**config.mk**
```make
export PLATFORM = ihp-sg13g2
export DESIGN_NAME = coffee_sequencer
export DESIGN_NICKNAME = d
export VERILOG_FILES = /design/src/rtl/coffee_sequencer.sv
export SDC_FILE = /design/constraint.sdc
export NUM_CORES = 1
export LEC_CHECK = 0
export ABC_AREA = 0
export BUFFER_PORTS_ARGS = -buffer_cell sg13g2_buf_2
export CAP_MARGIN = 15
export CORE_MARGIN = 20
export CORE_UTILIZATION = 58
export CTS_BUF_LIST = sg13g2_buf_2 sg13g2_buf_4 sg13g2_buf_8
export DETAILED_ROUTE_END_ITERATION = 12
export GPL_TIMING_DRIVEN = 0
export PLACE_DENSITY_LB_ADDON = 0.12
export SLEW_MARGIN = 5
export SYNTH_ARGS = -nofsm -noshare
export SYNTH_HDL_FRONTEND = slang
export SYNTH_SLANG_ARGS = --single-unit
```
**constraint.sdc**
```tcl
create_clock -name clk -period 1.74 [get_ports clk]
set_input_delay 0.174 -clock clk [delete_from_list [all_inputs] [get_ports clk]]
set_output_delay 0.174 -clock clk [all_outputs]
set_load 0.03 [all_outputs]
```
**src/rtl/coffee_sequencer.sv**
```systemverilog
// Coin-operated brew controller: credit accumulation, price check, timed valve
// sequence, then a timed change/refund display before returning to idle.
module coffee_sequencer #(
  parameter int TICK_DIV     = 50000000,
  parameter int STEP_TICKS   = 3,
  parameter int CHANGE_TICKS = 2,
  parameter int PRICE_COFFEE = 2,
  parameter int PRICE_MILK   = 3,
  parameter int PRICE_CAPP   = 4,
  parameter int PRICE_MOCCA  = 5
) (
  input  logic       clk,
  input  logic       reset,
  input  logic       coin_100,
  input  logic       coin_500,
  input  logic       cancel,
  input  logic       start,
  input  logic [2:0] c_type,
  output logic [3:0] credit,
  output logic [3:0] change,
  output logic [3:0] display,
  output logic [3:0] valve,
  output logic       busy,
  output logic       coin_reject,
  output logic       done
);

  localparam logic [2:0] S_IDLE   = 3'd0;
  localparam logic [2:0] S_WATER  = 3'd1;
  localparam logic [2:0] S_COFFEE = 3'd2;
  localparam logic [2:0] S_MILK   = 3'd3;
  localparam logic [2:0] S_CHOC   = 3'd4;
  localparam logic [2:0] S_CHANGE = 3'd5;
  localparam logic [2:0] S_REFUND = 3'd6;

  localparam int DIV_W   = (TICK_DIV > 2) ? $clog2(TICK_DIV) : 1;
  localparam int CNT_MAX = (2 * STEP_TICKS > CHANGE_TICKS) ? 2 * STEP_TICKS : CHANGE_TICKS;
  localparam int STEP_W  = $clog2(CNT_MAX + 1);

  localparam logic [DIV_W-1:0]  DIV_LAST  = DIV_W'(TICK_DIV - 1);
  localparam logic [STEP_W-1:0] STEP_LAST = STEP_W'(STEP_TICKS - 1);
  localparam logic [STEP_W-1:0] LONG_LAST = STEP_W'(2 * STEP_TICKS - 1);
  localparam logic [STEP_W-1:0] CHG_LAST  = STEP_W'(CHANGE_TICKS - 1);

  logic [2:0]        state, state_n;
  logic [DIV_W-1:0]  div_cnt;
  logic [STEP_W-1:0] step_cnt, step_last;
  logic [2:0]        drink, drink_n;
  logic [3:0]        credit_n, change_n, price, valve_n, display_n;
  logic [4:0]        sum;
  logic              tick, step_end, any_coin, done_n, rej_n;

  function automatic logic [3:0] price_of(input logic [2:0] c);
    case (c)
      3'd1:    price_of = 4'(PRICE_COFFEE);
      3'd2:    price_of = 4'(PRICE_MILK);
      3'd3:    price_of = 4'(PRICE_CAPP);
      3'd4:    price_of = 4'(PRICE_MOCCA);
      default: price_of = 4'd0;
    endcase
  endfunction

  assign price    = price_of(c_type);
  assign any_coin = coin_100 | coin_500;
  assign sum      = {1'b0, credit} + {4'd0, coin_100} + (coin_500 ? 5'd5 : 5'd0);
  assign tick     = (div_cnt == DIV_LAST);

  // Cappuccino holds milk for a double step; change/refund use their own length.
  always_comb begin
    step_last = STEP_LAST;
    if (state == S_MILK && drink == 3'd3)            step_last = LONG_LAST;
    else if (state == S_CHANGE || state == S_REFUND) step_last = CHG_LAST;
  end
  assign step_end = tick && (step_cnt == step_last);

  always_comb begin
    state_n  = state;
    credit_n = credit;
    change_n = change;
    drink_n  = drink;
    done_n   = 1'b0;
    rej_n    = any_coin;
    case (state)
      S_IDLE: begin
        if (cancel && credit != 4'd0) begin
          change_n = credit;
          credit_n = 4'd0;
          state_n  = S_REFUND;
        end else if (start) begin
          // Any coin arriving with start is refused; price check uses pre-coin credit.
          if (price != 4'd0 && credit >= price) begin
            drink_n  = c_type;
            change_n = credit - price;
            credit_n = 4'd0;
            state_n  = S_WATER;
          end
        end else if (sum <= 5'd15) begin
          credit_n = sum[3:0];
          rej_n    = 1'b0;
        end
      end
      S_WATER:  if (step_end) state_n = S_COFFEE;
      S_COFFEE: if (step_end) begin
        if (drink == 3'd1) begin
          state_n = S_CHANGE;
          done_n  = 1'b1;
        end else begin
          state_n = S_MILK;
        end
      end
      S_MILK: if (step_end) begin
        if (drink == 3'd4) begin
          state_n = S_CHOC;
        end else begin
          state_n = S_CHANGE;
          done_n  = 1'b1;
        end
      end
      S_CHOC: if (step_end) begin
        state_n = S_CHANGE;
        done_n  = 1'b1;
      end
      S_CHANGE, S_REFUND: if (step_end) begin
        change_n = 4'd0;
        state_n  = S_IDLE;
      end
      default: state_n = S_IDLE;
    endcase
  end

  always_comb begin
    case (state_n)
      S_WATER:  valve_n = 4'b0001;
      S_COFFEE: valve_n = 4'b0010;
      S_MILK:   valve_n = 4'b0100;
      S_CHOC:   valve_n = 4'b1000;
      default:  valve_n = 4'b0000;
    endcase
  end

  always_comb begin
    case (state)
      S_IDLE:                                display_n = credit;
      S_WATER, S_COFFEE, S_MILK, S_CHOC:     display_n = {1'b0, drink};
      default:                               display_n = change;
    endcase
  end

  always_ff @(posedge clk) begin
    if (!reset) begin
      state       <= S_IDLE;
      div_cnt     <= '0;
      step_cnt    <= '0;
      drink       <= 3'd0;
      credit      <= 4'd0;
      change      <= 4'd0;
      display     <= 4'd0;
      valve       <= 4'd0;
      busy        <= 1'b0;
      coin_reject <= 1'b0;
      done        <= 1'b0;
    end else begin
      state       <= state_n;
      drink       <= drink_n;
      credit      <= credit_n;
      change      <= change_n;
      display     <= display_n;
      valve       <= valve_n;
      busy        <= (state_n != S_IDLE);
      coin_reject <= rej_n;
      done        <= done_n;
      // Restart timing on every state entry so each state gets whole ticks.
      if (state_n != state) begin
        div_cnt  <= '0;
        step_cnt <= '0;
      end else begin
        div_cnt <= tick ? '0 : div_cnt + 1'b1;
        if (tick) step_cnt <= step_cnt + 1'b1;
      end
    end
  end

endmodule
```
==> impl.org, run 1 <==
** Detailed routing
- Iteration-0 DRC Markers :: 146
- Number of DRC violations after detailed routing :: 0
- After detailed routing, the wire length on Metal2 is 5480 µm.
- The routed design has 10200 µm of wire.
- The first detailed-routing pass ran for 4 iterations.
- After detailed routing, the Metal3 layer carries 4180 µm of wire.
- Dividing the detail-routed wire length by the instance count gives 21.1 µm.
- The detail route stage leaves a number of antenna-violating nets equal to 0.
- In this run the top signal layer used is Metal5.
- Average via count per standard cell :: 5.70
- The routed design uses 487 µm of Metal4 wire.
- Via count :: 2745

** Place
- Port Buf Inserts :: 26
- OpenSTA, run right after detailed placement, puts the worst setup slack at -0.635 ns.
- Final weighted congestion in routability-driven placement :: 0.501
- Half-perimeter wire length of the detailed placement result :: 7300 µm

** Clocking
- Clock root buffer master :: sg13g2_buf_4
- For the worst-skew pair, the clock arrives at the later sink with an insertion delay of 0.23 ns.
- Hold bufs inserted after CTS :: 0
- The number of clock buffers added by TritonCTS is 9.
- Clock Pin Slew Worst Setup and Hold Paths :: 0.05 ns
- CTS tree :: done
- Maximum count of clock buffers along a single path :: 2
- TritonCTS sink count :: 54
- Clock H-tree levels :: 3

** Outcome
- The flow ran to the end, and the final reports show no timing, DRC or antenna violations.

** Synth
- Synthesis handed over a netlist of 341 instances.
- The synthesized netlist occupies a cell area of 0.00550 mm².
- For this run, the number of Yosys warnings is 1.
- Avg Cell Area, Syn :: 16.1 µm²
- In this run, distinct cell masters in the synthesized netlist total 35.
- Of the synthesized area, sequential elements account for 48.1%.
- Yosys reg bits :: 54

** Floorplan
- The flow inserted 0 tap cells.
- The die covers 0.0189 mm².
- In this run the vertical extent of the chip is 137 µm.
- Measured along the x axis, the die boundary spans 137 µm.
- Area of the core region :: 0.00916 mm²
- The floorplan has 25 rows.
- For this configuration, the core starts out at a cell density of 60.0%.
- Num ports :: 28

** Power and ir drop
- The design draws 2.86 mW.
- Combinational cell fraction of total power :: 20.9%
- Peak supply drop :: 0.00303 V
- Sequential cells burn 63.5% of the power.
- In this run the power density over the cells is 419 mW/mm².
- Proportion of power drawn by the clock network :: 15.6%
- Internal power component :: 2.23 mW
- In this run the power spent charging and discharging nets is 0.631 mW.
- In this run the static leakage power is 174 nW.
- Net switching is 22.1% of the power.

** Timing
- Max-fanout violation count :: 0
- Timing would allow up to 581 MHz.
- Final Cycle Share :: 99.0%
- Crit path setup slack, layout :: 0.0181 ns
- Total negative slack :: 0 ns
- Between clock sinks in the finished design, the worst skew comes to 0.00298 ns.
- Slew Limit Headroom :: 86.6%
- Clock period minus worst slack :: 1.72 ns
- The max-slew violation count came to 0.
- Slew of the pin with the lowest slew margin :: 0.337 ns
- Setup violations remaining at the end of the flow were counted as 0.
- Unrepaired setup endpoints after global routing :: yes
- The hold violation count in the final report is 0.

** GRT
- The initial antenna violation count was 0.
- Global-route wire length before repair :: 16400 µm
- Across every metal layer, demand over resource in global routing totals 7.39%.
- Entering global routing, the biggest net connects 9 pins.
- Remaining global-route overflow :: 0
- The via count of the first global-routing pass came to 2710.

** Layout
- The net count of the finished layout is 491.
- Fraction of layout cells with a size suffix above 1 :: 15.8%
- P&R area growth vs syn :: 24.2%
- 0 antenna diodes ended up in the layout.

** Run
- Max-capacitance violation count :: 0

** Setup path
- STA classifies the critical path endpoint as a flop.
- In this run the worst path has a maximum fanout of 4.
- Endpoint arrival time on the critical path :: 1.82 ns
- For the worst setup path, the data required time is 1.84 ns.
- The critical path in this run is classified as reg2reg.
- Element type at the critical path start :: flop

** Hold path
- The tightest min-delay check is of the in2reg type.
==> synth_stat cells (all sizes together) <==
cell type	count	area share, %
a221oi	6	1.6
or4	3	0.82
nand2	20	2.6
o21ai	20	3.3
a21oi	19	3.1
nor4	7	1.6
nor2	41	5.4
and2	15	2.5
nand4	8	1.6
a21o	2	0.46
xnor2	13	3.4
nor2b	10	1.6
a22oi	3	0.59
and3	3	0.69
mux2	3	0.99
inv	11	1.1
or3	5	1.2
tiehi	1	0.13
xor2	22	5.8
nand3b	1	0.23
nand3	14	2.3
and4	7	1.9
buf	16	2.7
dfrbpq	54	48
nor3	25	4.3
nand2b	9	1.5
or2	3	0.49
==> critical path, cell delays in order, from the launching register on <==
cell and delay (ns):
sg13g2_dfrbpq_1 0.22, sg13g2_nor2b_1 0.15, sg13g2_and4_1 0.22, sg13g2_mux2_2 0.21, sg13g2_or3_1 0.18, sg13g2_buf_2 0.10, sg13g2_a221oi_1 0.23, sg13g2_nand4_1 0.17
sg13g2_nor3_2 0.11
==> cells by family after synthesis <==
kind of cell	after synthesis	synth area share (%)
and+or+nand+nor	171	28.7
buffers and inverters	27	3.79
other	1	0.132
muxes	3	0.990
AOI/OAI and AO/OA	50	9.07
xor gates and xnor gates	35	9.24
DFF	54	48.1
==> layout make-up <==
class	count	area, µm²
clock inverter	2	10.9
fill	454	2330
timing repair buffer	82	753
tie	54	392
clock buffer	9	131
inverter	11	61.7
multi-input combinational	259	2720
buffer	11	107
sequential	54	2660
==> layer usage <==
metal	up-vias	global-route usage (%)
Metal1	1450	-
Metal2	1208	19.5
Metal3	84	10.9
Metal4	3	0.345
Metal5	-	0
==> layout by cell type, fill, tap and decap left out, types with 3 or more instances in the layout <==
cell             count
sg13g2_and2_1       14
sg13g2_nand3_1      14
sg13g2_buf_2        31
sg13g2_o21ai_1      20
sg13g2_or2_1         3
sg13g2_nand2_1      20
sg13g2_nand4_1       8
sg13g2_inv_1        12
sg13g2_nand2b_1      8
sg13g2_nor4_2        4
sg13g2_nor3_1       21
sg13g2_nor2b_1       8
sg13g2_nor4_1        3
sg13g2_xnor2_1      13
sg13g2_xor2_1       22
sg13g2_a21oi_1      18
sg13g2_nor2_1       41
sg13g2_buf_1        53
sg13g2_and4_1        5
sg13g2_tiehi        54
sg13g2_a221oi_1      6
sg13g2_buf_4        11
sg13g2_dfrbpq_2      8
sg13g2_nor3_2        4
sg13g2_a22oi_1       3
sg13g2_or3_1         5
sg13g2_buf_8         7
sg13g2_dfrbpq_1     46
==> worst paths after layout <==
kind / slack [ns] / endpoint / depth (start not counted) / from
setup / recovery: 0.02 / valve[1] / 8 / drink[0]
setup reg to reg: 0.02 / valve[1] / 8 / drink[0]
hold reg to reg: 0.27 / div_cnt[0] / 1 / div_cnt[0]
hold / removal: 0.12 / drink[2] / 2 / reset
==> metrics by stage <==
| stage | util (%) | hold WS [ns] | area, µm² | instances |
|---|---|---|---|---|
| 6_report | 74.6 | 0.119 | 6830 | 482 |
| 5_1_grt | 74.6 | 0.114 | 6830 | 482 |
| 4_1_cts | 72.1 | 0.120 | 6610 | 463 |
| 3_5_place_dp | 67.8 | 0.308 | 6210 | 433 |
| 3_3_place_gp | 66.8 | 0.297 | 6120 | 420 |
| 2_1_floorplan | - | 0.278 | 5880 | 394 |
==> power by group through the flow <==
stage	Clock, mW	Combinational (mW)	Sequential, mW
floorplan	0	0.300	1.86
global placement	0	0.457	1.83
detailed placement	0	0.488	1.83
CTS	0.460	0.532	1.81
global route	0.500	0.648	1.82
finish	0.445	0.598	1.82
==> state kept, by name (all words and copies together), names as in the netlist <==
signal	cells
div_cnt	26
change	4
credit	4
display	4
valve	4
drink	3
state	3
step_cnt	3
busy	1
coin_reject	1
done	1
==> repair_timing <==
item                       in CTS  in global routing
setup buffers                  21                 25
pin swaps                      10                 20
resized for setup              26                 17
setup endpoints to repair      40                 35
Power figures use the tool's default switching activity.
==> run 2, diff against run 1 <==
==> constraint.sdc (replaced) <==
create_clock -name clk -period 1.74 [get_ports clk]
set_input_delay 0.435 -clock clk [delete_from_list [all_inputs] [get_ports clk]]
set_output_delay 0.435 -clock clk [all_outputs]
set_load 0.03 [all_outputs]
==> run 2 against run 1 <==
Compared with the run above: the run now ends with setup timing unresolved; sequential power hardly changed; core utilization is 0.34 points higher; via count is 1.7% higher; register-to-register slack worse by 0.03 ns; wire length is 1.2% higher; die area stayed put; combinational power hardly changed; critical endpoint unchanged; highest routed layer unchanged.
==> impl.org, run 2 (synthesized netlist as in run 1, its figures left out) <==
** GRT
- Entering global routing, the biggest net connects 9 pins.
- For this run, global-route usage on Metal4 was measured as 0.345%.
- Global routing used 11.0% of the available Metal3 tracks.
- For this run, the total global-route usage over all layers was measured as 7.45%.
- Global route hottest layer :: Metal2
- Remaining global-route overflow :: 0
- The initial antenna violation count came to 0.
- The first global-routing pass estimated 16500 µm of wire.
- Number of global-route vias before repair :: 2743
- For this run, global-route usage on Metal2 was measured as 19.6%.

** Clocking
- The clock tree synthesis step divided the H-tree into 3 levels.
- The longest clock path from root to sink contains 2 buffers.
- Number of buffers created by CTS :: 9
- CTS placed an instance of sg13g2_buf_4 at the clock tree root.
- Worst-skew pair later-pin latency :: 0.23 ns
- TritonCTS sink count :: 54
- For this design, the CTS-stage hold fixing added 0 buffers.
- TritonCTS built the clock tree.
- Clock Pin Slew Worst Setup and Hold Paths :: 0.05 ns

** Detailed routing
- Summed over all layers, the routed wires come to 10300 µm.
- Detailed routing placed a total of 509 µm of wire on Metal4.
- The first detailed-routing pass took 4 iterations.
- In the detailed route, the total length drawn on Metal3 is 4250 µm.
- Length of routed wiring on Metal2 :: 5510 µm
- For this block, the initial DRC count from the detailed router was 140.
- Dividing the detail-routed via count by the number of cells gives 5.78.
- In this run the remaining antenna-violating nets after routing total 0.
- Routed wire per std cell :: 21.3 µm
- Number of DRC violations after detailed routing :: 0
- Summing over every cut layer, the via total after detailed routing is 2793.

** Power and ir drop
- Summed over all cells, the static leakage comes to 172 nW.
- Across the VDD grid, the largest voltage drop is 0.00303 V.
- Final Power :: 2.86 mW
- Power spread over the standard cell area amounts to 417 mW/mm².

** Timing
- After layout, the minimum clock period comes to 1.75 ns.
- Setup repair after global routing could not meet its margin everywhere.
- Achievable frequency :: 571 MHz
- Final Cycle Share :: 101%
- Max-fanout violation count :: 0
- Final setup vio count :: 1
- Between clock sinks in the finished design, the worst skew comes to 0.00377 ns.
- Final Max Slew Viols :: 0
- At the pin with the least slew margin, the transition time is 0.338 ns.
- Crit path setup slack, layout :: -0.0101 ns
- Final count of hold timing violations :: 0
- Summed over all failing endpoints, the final setup total negative slack is -0.0101 ns.
- In this run the tightest slew margin relative to its limit is 86.5%.

** Setup path
- The endpoint identified for the worst register-to-register timing path is valve[1].
- The signal on the critical path passes through nor2b_1 > and4_1 > mux2_2 > or3_1 > buf_2 > a221oi_1 > nand4_1 > nor3_2.
- For the worst setup path, the data arrival time is 1.85 ns.
- Critical path destination :: valve[1]
- Element type at the critical path end :: flop
- Slowest CP cell :: sg13g2_a221oi_1
- Counting buffers and inverters, the worst setup path is 8 cells deep.
- Worst EP required :: 1.84 ns
- Worst Path Max Fanout :: 4
- Worst-case reg-to-reg path depth :: 8
- Source of the worst register-to-register timing path :: drink[0]
- The critical path is of the reg2reg type.
- Internal reg-to-reg setup slack :: -0.01 ns
- STA classifies the critical path startpoint as a flop.
- Worst Setup SP :: drink[0]
- Cell class contributing the biggest share of worst-path delay :: simple AND/OR/NAND/NOR gates
- The number of buffers and inverters on the critical path is 1.
- The largest single stage delay on the critical path is 0.24 ns.

** Place
- Port Buf Inserts :: 26
- In this run the cell area measured after placement is 0.00621 mm².
- At the end of routability-driven placement, the weighted congestion stood at 0.501.
- Number of cells after detailed placement :: 433
- The HPWL after detailed placement is 7300 µm.

** Layout
- Most flop-heavy register :: div_cnt
- Fraction of layout cells with a size suffix above 1 :: 16.4%
- Leaving out fill and tap cells, the most frequent cells in the layout are sg13g2_buf_1 (54), sg13g2_tiehi (54), sg13g2_dfrbpq_1 (46).
- Count of fill cells added during filler insertion :: 451
- The area growth from synthesis to layout is 24.8%.
- Final std cells w/o fill :: 483
- Summing all multi-input logic gate instances after layout gives 0.00272 mm².
- The finished cells cover 0.00686 mm².
- The repair_antennas step left the layout with diodes totalling 0.
- Registers take 0.00266 mm².
- The register with the most flip-flops in the layout has 26 of them.
- For this run, the post-layout net count is 492.

** Floorplan
- The die covers 0.0189 mm².
- The floorplan has 25 rows.
- The floorplan step set the die width to 137 µm.
- Area of the core region :: 0.00916 mm²
- Num ports :: 28
- The die is 137 µm tall.
- Across the placement rows, the number of tap cells is 0.
- Initial cell density of the core :: 60.0%

** Hold path
- Count of cells along the worst hold path :: 1
- HP Class :: reg2reg

** Outcome
- Failing checks :: setup timing
- The run finished, with violations left.

** Run
- Max-capacitance violation count :: 0
run 2: changes by cell type in the layout (fill, tap and decap cells not counted), sizes merged:
| cell | previous run | this run |
|---|---|---|
| buf | 102 | 103 |
run 2: final cells by class:
cell class | instances | share of cell area, %
multi-input combinational | 259 | 39.7
sequential | 54 | 38.8
timing repair buffer | 83 | 11.2
tie | 54 | 5.71
clock buffer | 9 | 1.90
buffer | 11 | 1.56
inverter | 11 | 0.978
clock inverter | 2 | 0.159
run 2: routing by layer:
| layer | up-vias | share of wire (%) |
|---|---|---|
| Metal1 | 1455 | - |
| Metal2 | 1246 | 54 |
| Metal3 | 90 | 41 |
| Metal4 | 2 | 5.0 |
| Metal5 | - | 0.029 |
run 2: repair_timing:
item | CTS | global route
setup endpoints to repair | 40 | 36
setup buffers | 23 | 25
pin swaps | 12 | 19
gates resized for setup | 30 | 19
run 2: through the flow:
step	hold WS [ns]	utilization, %	setup WS, ns
6_report	0.272	74.9	-0.0101
5_1_grt	0.292	74.9	-0.0655
4_1_cts	0.297	72.4	0.000677
3_5_place_dp	0.308	67.8	-0.666
3_3_place_gp	0.297	66.8	-0.236
2_1_floorplan	0.278	-	0.0824
run 2: how the worst min path moves through the flow:
stage	startpoint	endpoint	slack [ns]
2_1_floorplan	div_cnt[0]	div_cnt[0]	0.28
3_3_place_gp	div_cnt[0]	div_cnt[0]	0.30
3_5_place_dp	change[1]	change[1]	0.31
4_1_cts	div_cnt[0]	div_cnt[0]	0.30
5_1_grt	div_cnt[0]	div_cnt[0]	0.29
6_report	div_cnt[0]	div_cnt[0]	0.27
run 2: report_power, final:
part	total [mW]	switching, mW	internal, mW
Sequential	1.82	0.0377	1.78
Combinational	0.599	0.345	0.254
Clock	0.445	0.251	0.194
Total	2.86	0.634	2.23
==> run 3, diff against run 2 <==
==> constraint.sdc (replaced) <==
create_clock -name clk -period 1.74 [get_ports clk]
set_input_delay 0.522 -clock clk [delete_from_list [all_inputs] [get_ports clk]]
set_output_delay 0.522 -clock clk [all_outputs]
set_load 0.03 [all_outputs]
==> run 3 against run 2 <==
Compared with the run above: the run still ends with setup timing unresolved; wire length decreased by 3.3%; clock skew increased by 0.0054 ns; sequential cell count unchanged; via count decreased by 2.0%; worst setup slack improved by 0.0052 ns; total power decreased by 0.70%; register-to-register slack improved by 0.08 ns; critical path depth increased by 8; final cell count decreased by 0.62%; clock-buffer cell count unchanged; highest routed layer unchanged.
==> impl.org, run 3 (synthesized netlist as in run 1, its figures left out) <==
** Setup path
- Data on the critical path is required at its endpoint by 1.85 ns.
- By startpoint and endpoint, the worst setup path is classified as in2reg.
- Internal reg-to-reg setup slack :: 0.07 ns
- Worst-case reg-to-reg path depth :: 9
- Endpoint arrival time on the critical path :: 1.85 ns
- On the worst path, the slowest cell contributes a delay of 0.14 ns.
- The startpoint identified for the worst register-to-register timing path is div_cnt[0].
- Element type at the critical path start :: primary input
- Grouping stages by cell kind, the critical path spends the most delay in buffers and inverters.
- The endpoint identified for the worst register-to-register timing path is div_cnt[22].
- Element type at the critical path end :: flop
- Together, buffers and inverters on the worst path number 10.
- WP depth :: 16
- Worst Path Max Fanout :: 7
- Worst Setup SP :: c_type[1]
- Traced cell by cell, the critical path runs through buf_4 > or2_1 > buf_1 > buf_1 > buf_1 > buf_1 > buf_1 > buf_1 > buf_1 > buf_1 > buf_1 > nor3_1 > o21ai_1 > xor2_1 > or3_1 > a21oi_1.
- The most numerous cell type found on the critical path is sg13g2_buf_1.
- The slowest stage of the critical path is the sg13g2_or3_1 cell.

** Floorplan
- The initial utilization of the core area, before any placement, comes to 60.0%.
- Number of placement rows :: 25
- Tap insertion was completed with 0 tapcells.
- Total die area :: 0.0189 mm²
- Measured along the x axis, the die boundary spans 137 µm.
- Area of the core region :: 0.00916 mm²
- 28 I/O pins were placed.
- Measured along the y axis, the die boundary spans 137 µm.

** Clocking
- Clock Pin Slew Worst Setup and Hold Paths :: 0.05 ns
- Clock H-tree levels :: 3
- The later pin in the worst-skew pair is clocked with a latency of 0.23 ns.
- The tree is rooted in a sg13g2_buf_4.
- TritonCTS built the clock tree.
- After clock tree synthesis, the flow added hold-fix buffers numbering 0.
- No sink is reached through more buffers than the 2 on the longest clock path.
- TritonCTS created 9 clock buffers.
- TritonCTS sink count :: 54

** Place
- The congestion estimate from routability-driven global placement came to 0.499.
- Pre-CTS setup slack :: -0.682 ns
- The count of buffers added on input and output ports is 26.
- The wire-length estimate of the detail-placed layout is 7160 µm.
- Placed inst area :: 0.00623 mm²

** Detailed routing
- The detail route stage leaves a number of antenna-violating nets equal to 0.
- Metal4 Wirelength :: 499 µm
- The first routing iteration left 176 violations.
- Total wire length :: 9940 µm
- Average via count per standard cell :: 5.70
- Number of DRC violations after detailed routing :: 0
- Routed wire per std cell :: 20.7 µm
- The detailed router placed 2738 vias in this run.
- Length of routed wiring on Metal2 :: 5310 µm
- The first detailed-routing pass ran for 4 iterations.
- The routed design uses 4090 µm of Metal3 wire.

** Power and ir drop
- Total power per unit cell area :: 418 mW/mm²
- Across the VDD grid, the largest voltage drop is 0.00273 V.
- Lkg Pwr :: 181 nW

** Layout
- Counting flops per register, the top entry is div_cnt.
- Max FFs per register :: 26
- Leading cell type in the layout, fill and taps excluded :: sg13g2_tiehi
- In the final design database the tool counted 489 nets.
- Fraction of layout cells with a size suffix above 1 :: 15.0%
- Most used cells in the layout excluding fill and tap cells :: sg13g2_tiehi (54), sg13g2_buf_1 (51), sg13g2_dfrbpq_1 (49)
- Compared with the post-synthesis result, the final layout area differs by 23.6%.
- Count of antenna diodes in the layout :: 0
- Once layout is done, the placed cells without fillers occupy 0.00680 mm².

** GRT
- Global-route wire length before repair :: 15000 µm
- Largest net degree at the start of global routing :: 9
- The via count of the first global-routing pass came to 2590.
- The total overflow left after global routing is 0.
- Global-route usage over all layers :: 6.81%
- The initial antenna violation count was 0.

** Hold path
- The tightest min-delay check is of the reg2reg type.
- Count of cells along the worst hold path :: 1
- The startpoint identified for the worst hold timing path is div_cnt[0].
- The path with the worst hold slack has its endpoint at div_cnt[0].

** Timing
- The max-slew violation count was 0.
- On the final layout, the worst clock skew is 0.00915 ns.
- Setup violations remaining at the end of the flow were counted as 1.
- Unrepaired setup endpoints after global routing :: yes
- Crit path setup slack, layout :: -0.00490 ns
- Slew Limit Headroom :: 88.6%
- Final count of hold timing violations :: 0
- Max-fanout violation count :: 0
- Final Cycle Share :: 100%
- For the pin with the worst max-slew slack, the measured transition is 0.286 ns.
- Achievable frequency :: 573 MHz
- Clock period minus worst slack :: 1.74 ns

** Run
- Max-cap violations in this run came to 0.

** Outcome
- The run finished, with violations left.
- The final reports fail on setup timing.
## run 3: cell count changes in the layout (fill, tap and decap cells not counted), moves of 2 or more
cell,before,now
sg13g2_nor2_2,2,4
sg13g2_nor2_1,39,37
sg13g2_buf_4,13,15
sg13g2_dfrbpq_1,46,49
sg13g2_buf_8,7,5
sg13g2_dfrbpq_2,8,5
sg13g2_buf_1,54,51
## run 3: per-layer routing
metal,track usage (%),part of all wire [%],up-vias
Metal3,10.2,41,89
Metal4,0,5.0,5
Metal1,-,-,1451
Metal5,0,0.41,-
Metal2,18.0,53,1193
## run 3: cell type report
cell class                      instances  area (µm²)
Fill cell                             424        2360
Clock inverter                          2        10.9
Clock buffer                            9         131
Inverter                               11        65.3
Timing Repair Buffer                   77         708
Sequential cell                        54        2650
Tie cell                               54         392
Multi-Input combinational cell        259        2710
Buffer                                 14         131
## run 3: stage by stage
step / hold slack (ns) / TNS [ns] / instances / utilization (%) / power (mW)
after floorplan: 0.278 / 0 / 394 / - / 2.16
after global placement: 0.297 / -5.97 / 420 / 66.9 / 2.28
after detailed placement: 0.308 / -15.22 / 433 / 67.9 / 2.31
after CTS: 0.295 / 0 / 457 / 71.8 / 2.80
after global routing: 0.296 / -0.335 / 480 / 74.2 / 2.95
final: 0.277 / -0.00490 / 480 / 74.2 / 2.84
## run 3: how the worst max path moves through the flow
stage	to	slack, ns
after floorplan	div_cnt[11]	0.05
after global placement	div_cnt[2]	-0.26
after detailed placement	div_cnt[3]	-0.68
after CTS	div_cnt[3]	0.007
after global routing	change[2]	-0.08
final	change[2]	-0.005
## run 3: timing repair
item | 4_1_cts | 5_1_grt
pin swaps | 11 | 16
setup buffers | 14 | 25
resized for setup | 28 | 13
setup endpoints to repair | 35 | 25
## run 3: worst register-to-register path, delay by kind of cell (launching register included)
| kind | cells | stage delay, ns |
|---|---|---|
| simple gates | 6 | 0.92 |
| buf+inv | 2 | 0.27 |
| flops | 1 | 0.21 |
| xor+xnor | 1 | 0.12 |
## run 3: power breakdown
| part | total [mW] | internal [mW] | switching [mW] |
|---|---|---|---|
| sequential | 1.81 | 1.78 | 0.0343 |
| clock | 0.449 | 0.194 | 0.254 |
| combinational | 0.581 | 0.242 | 0.339 |
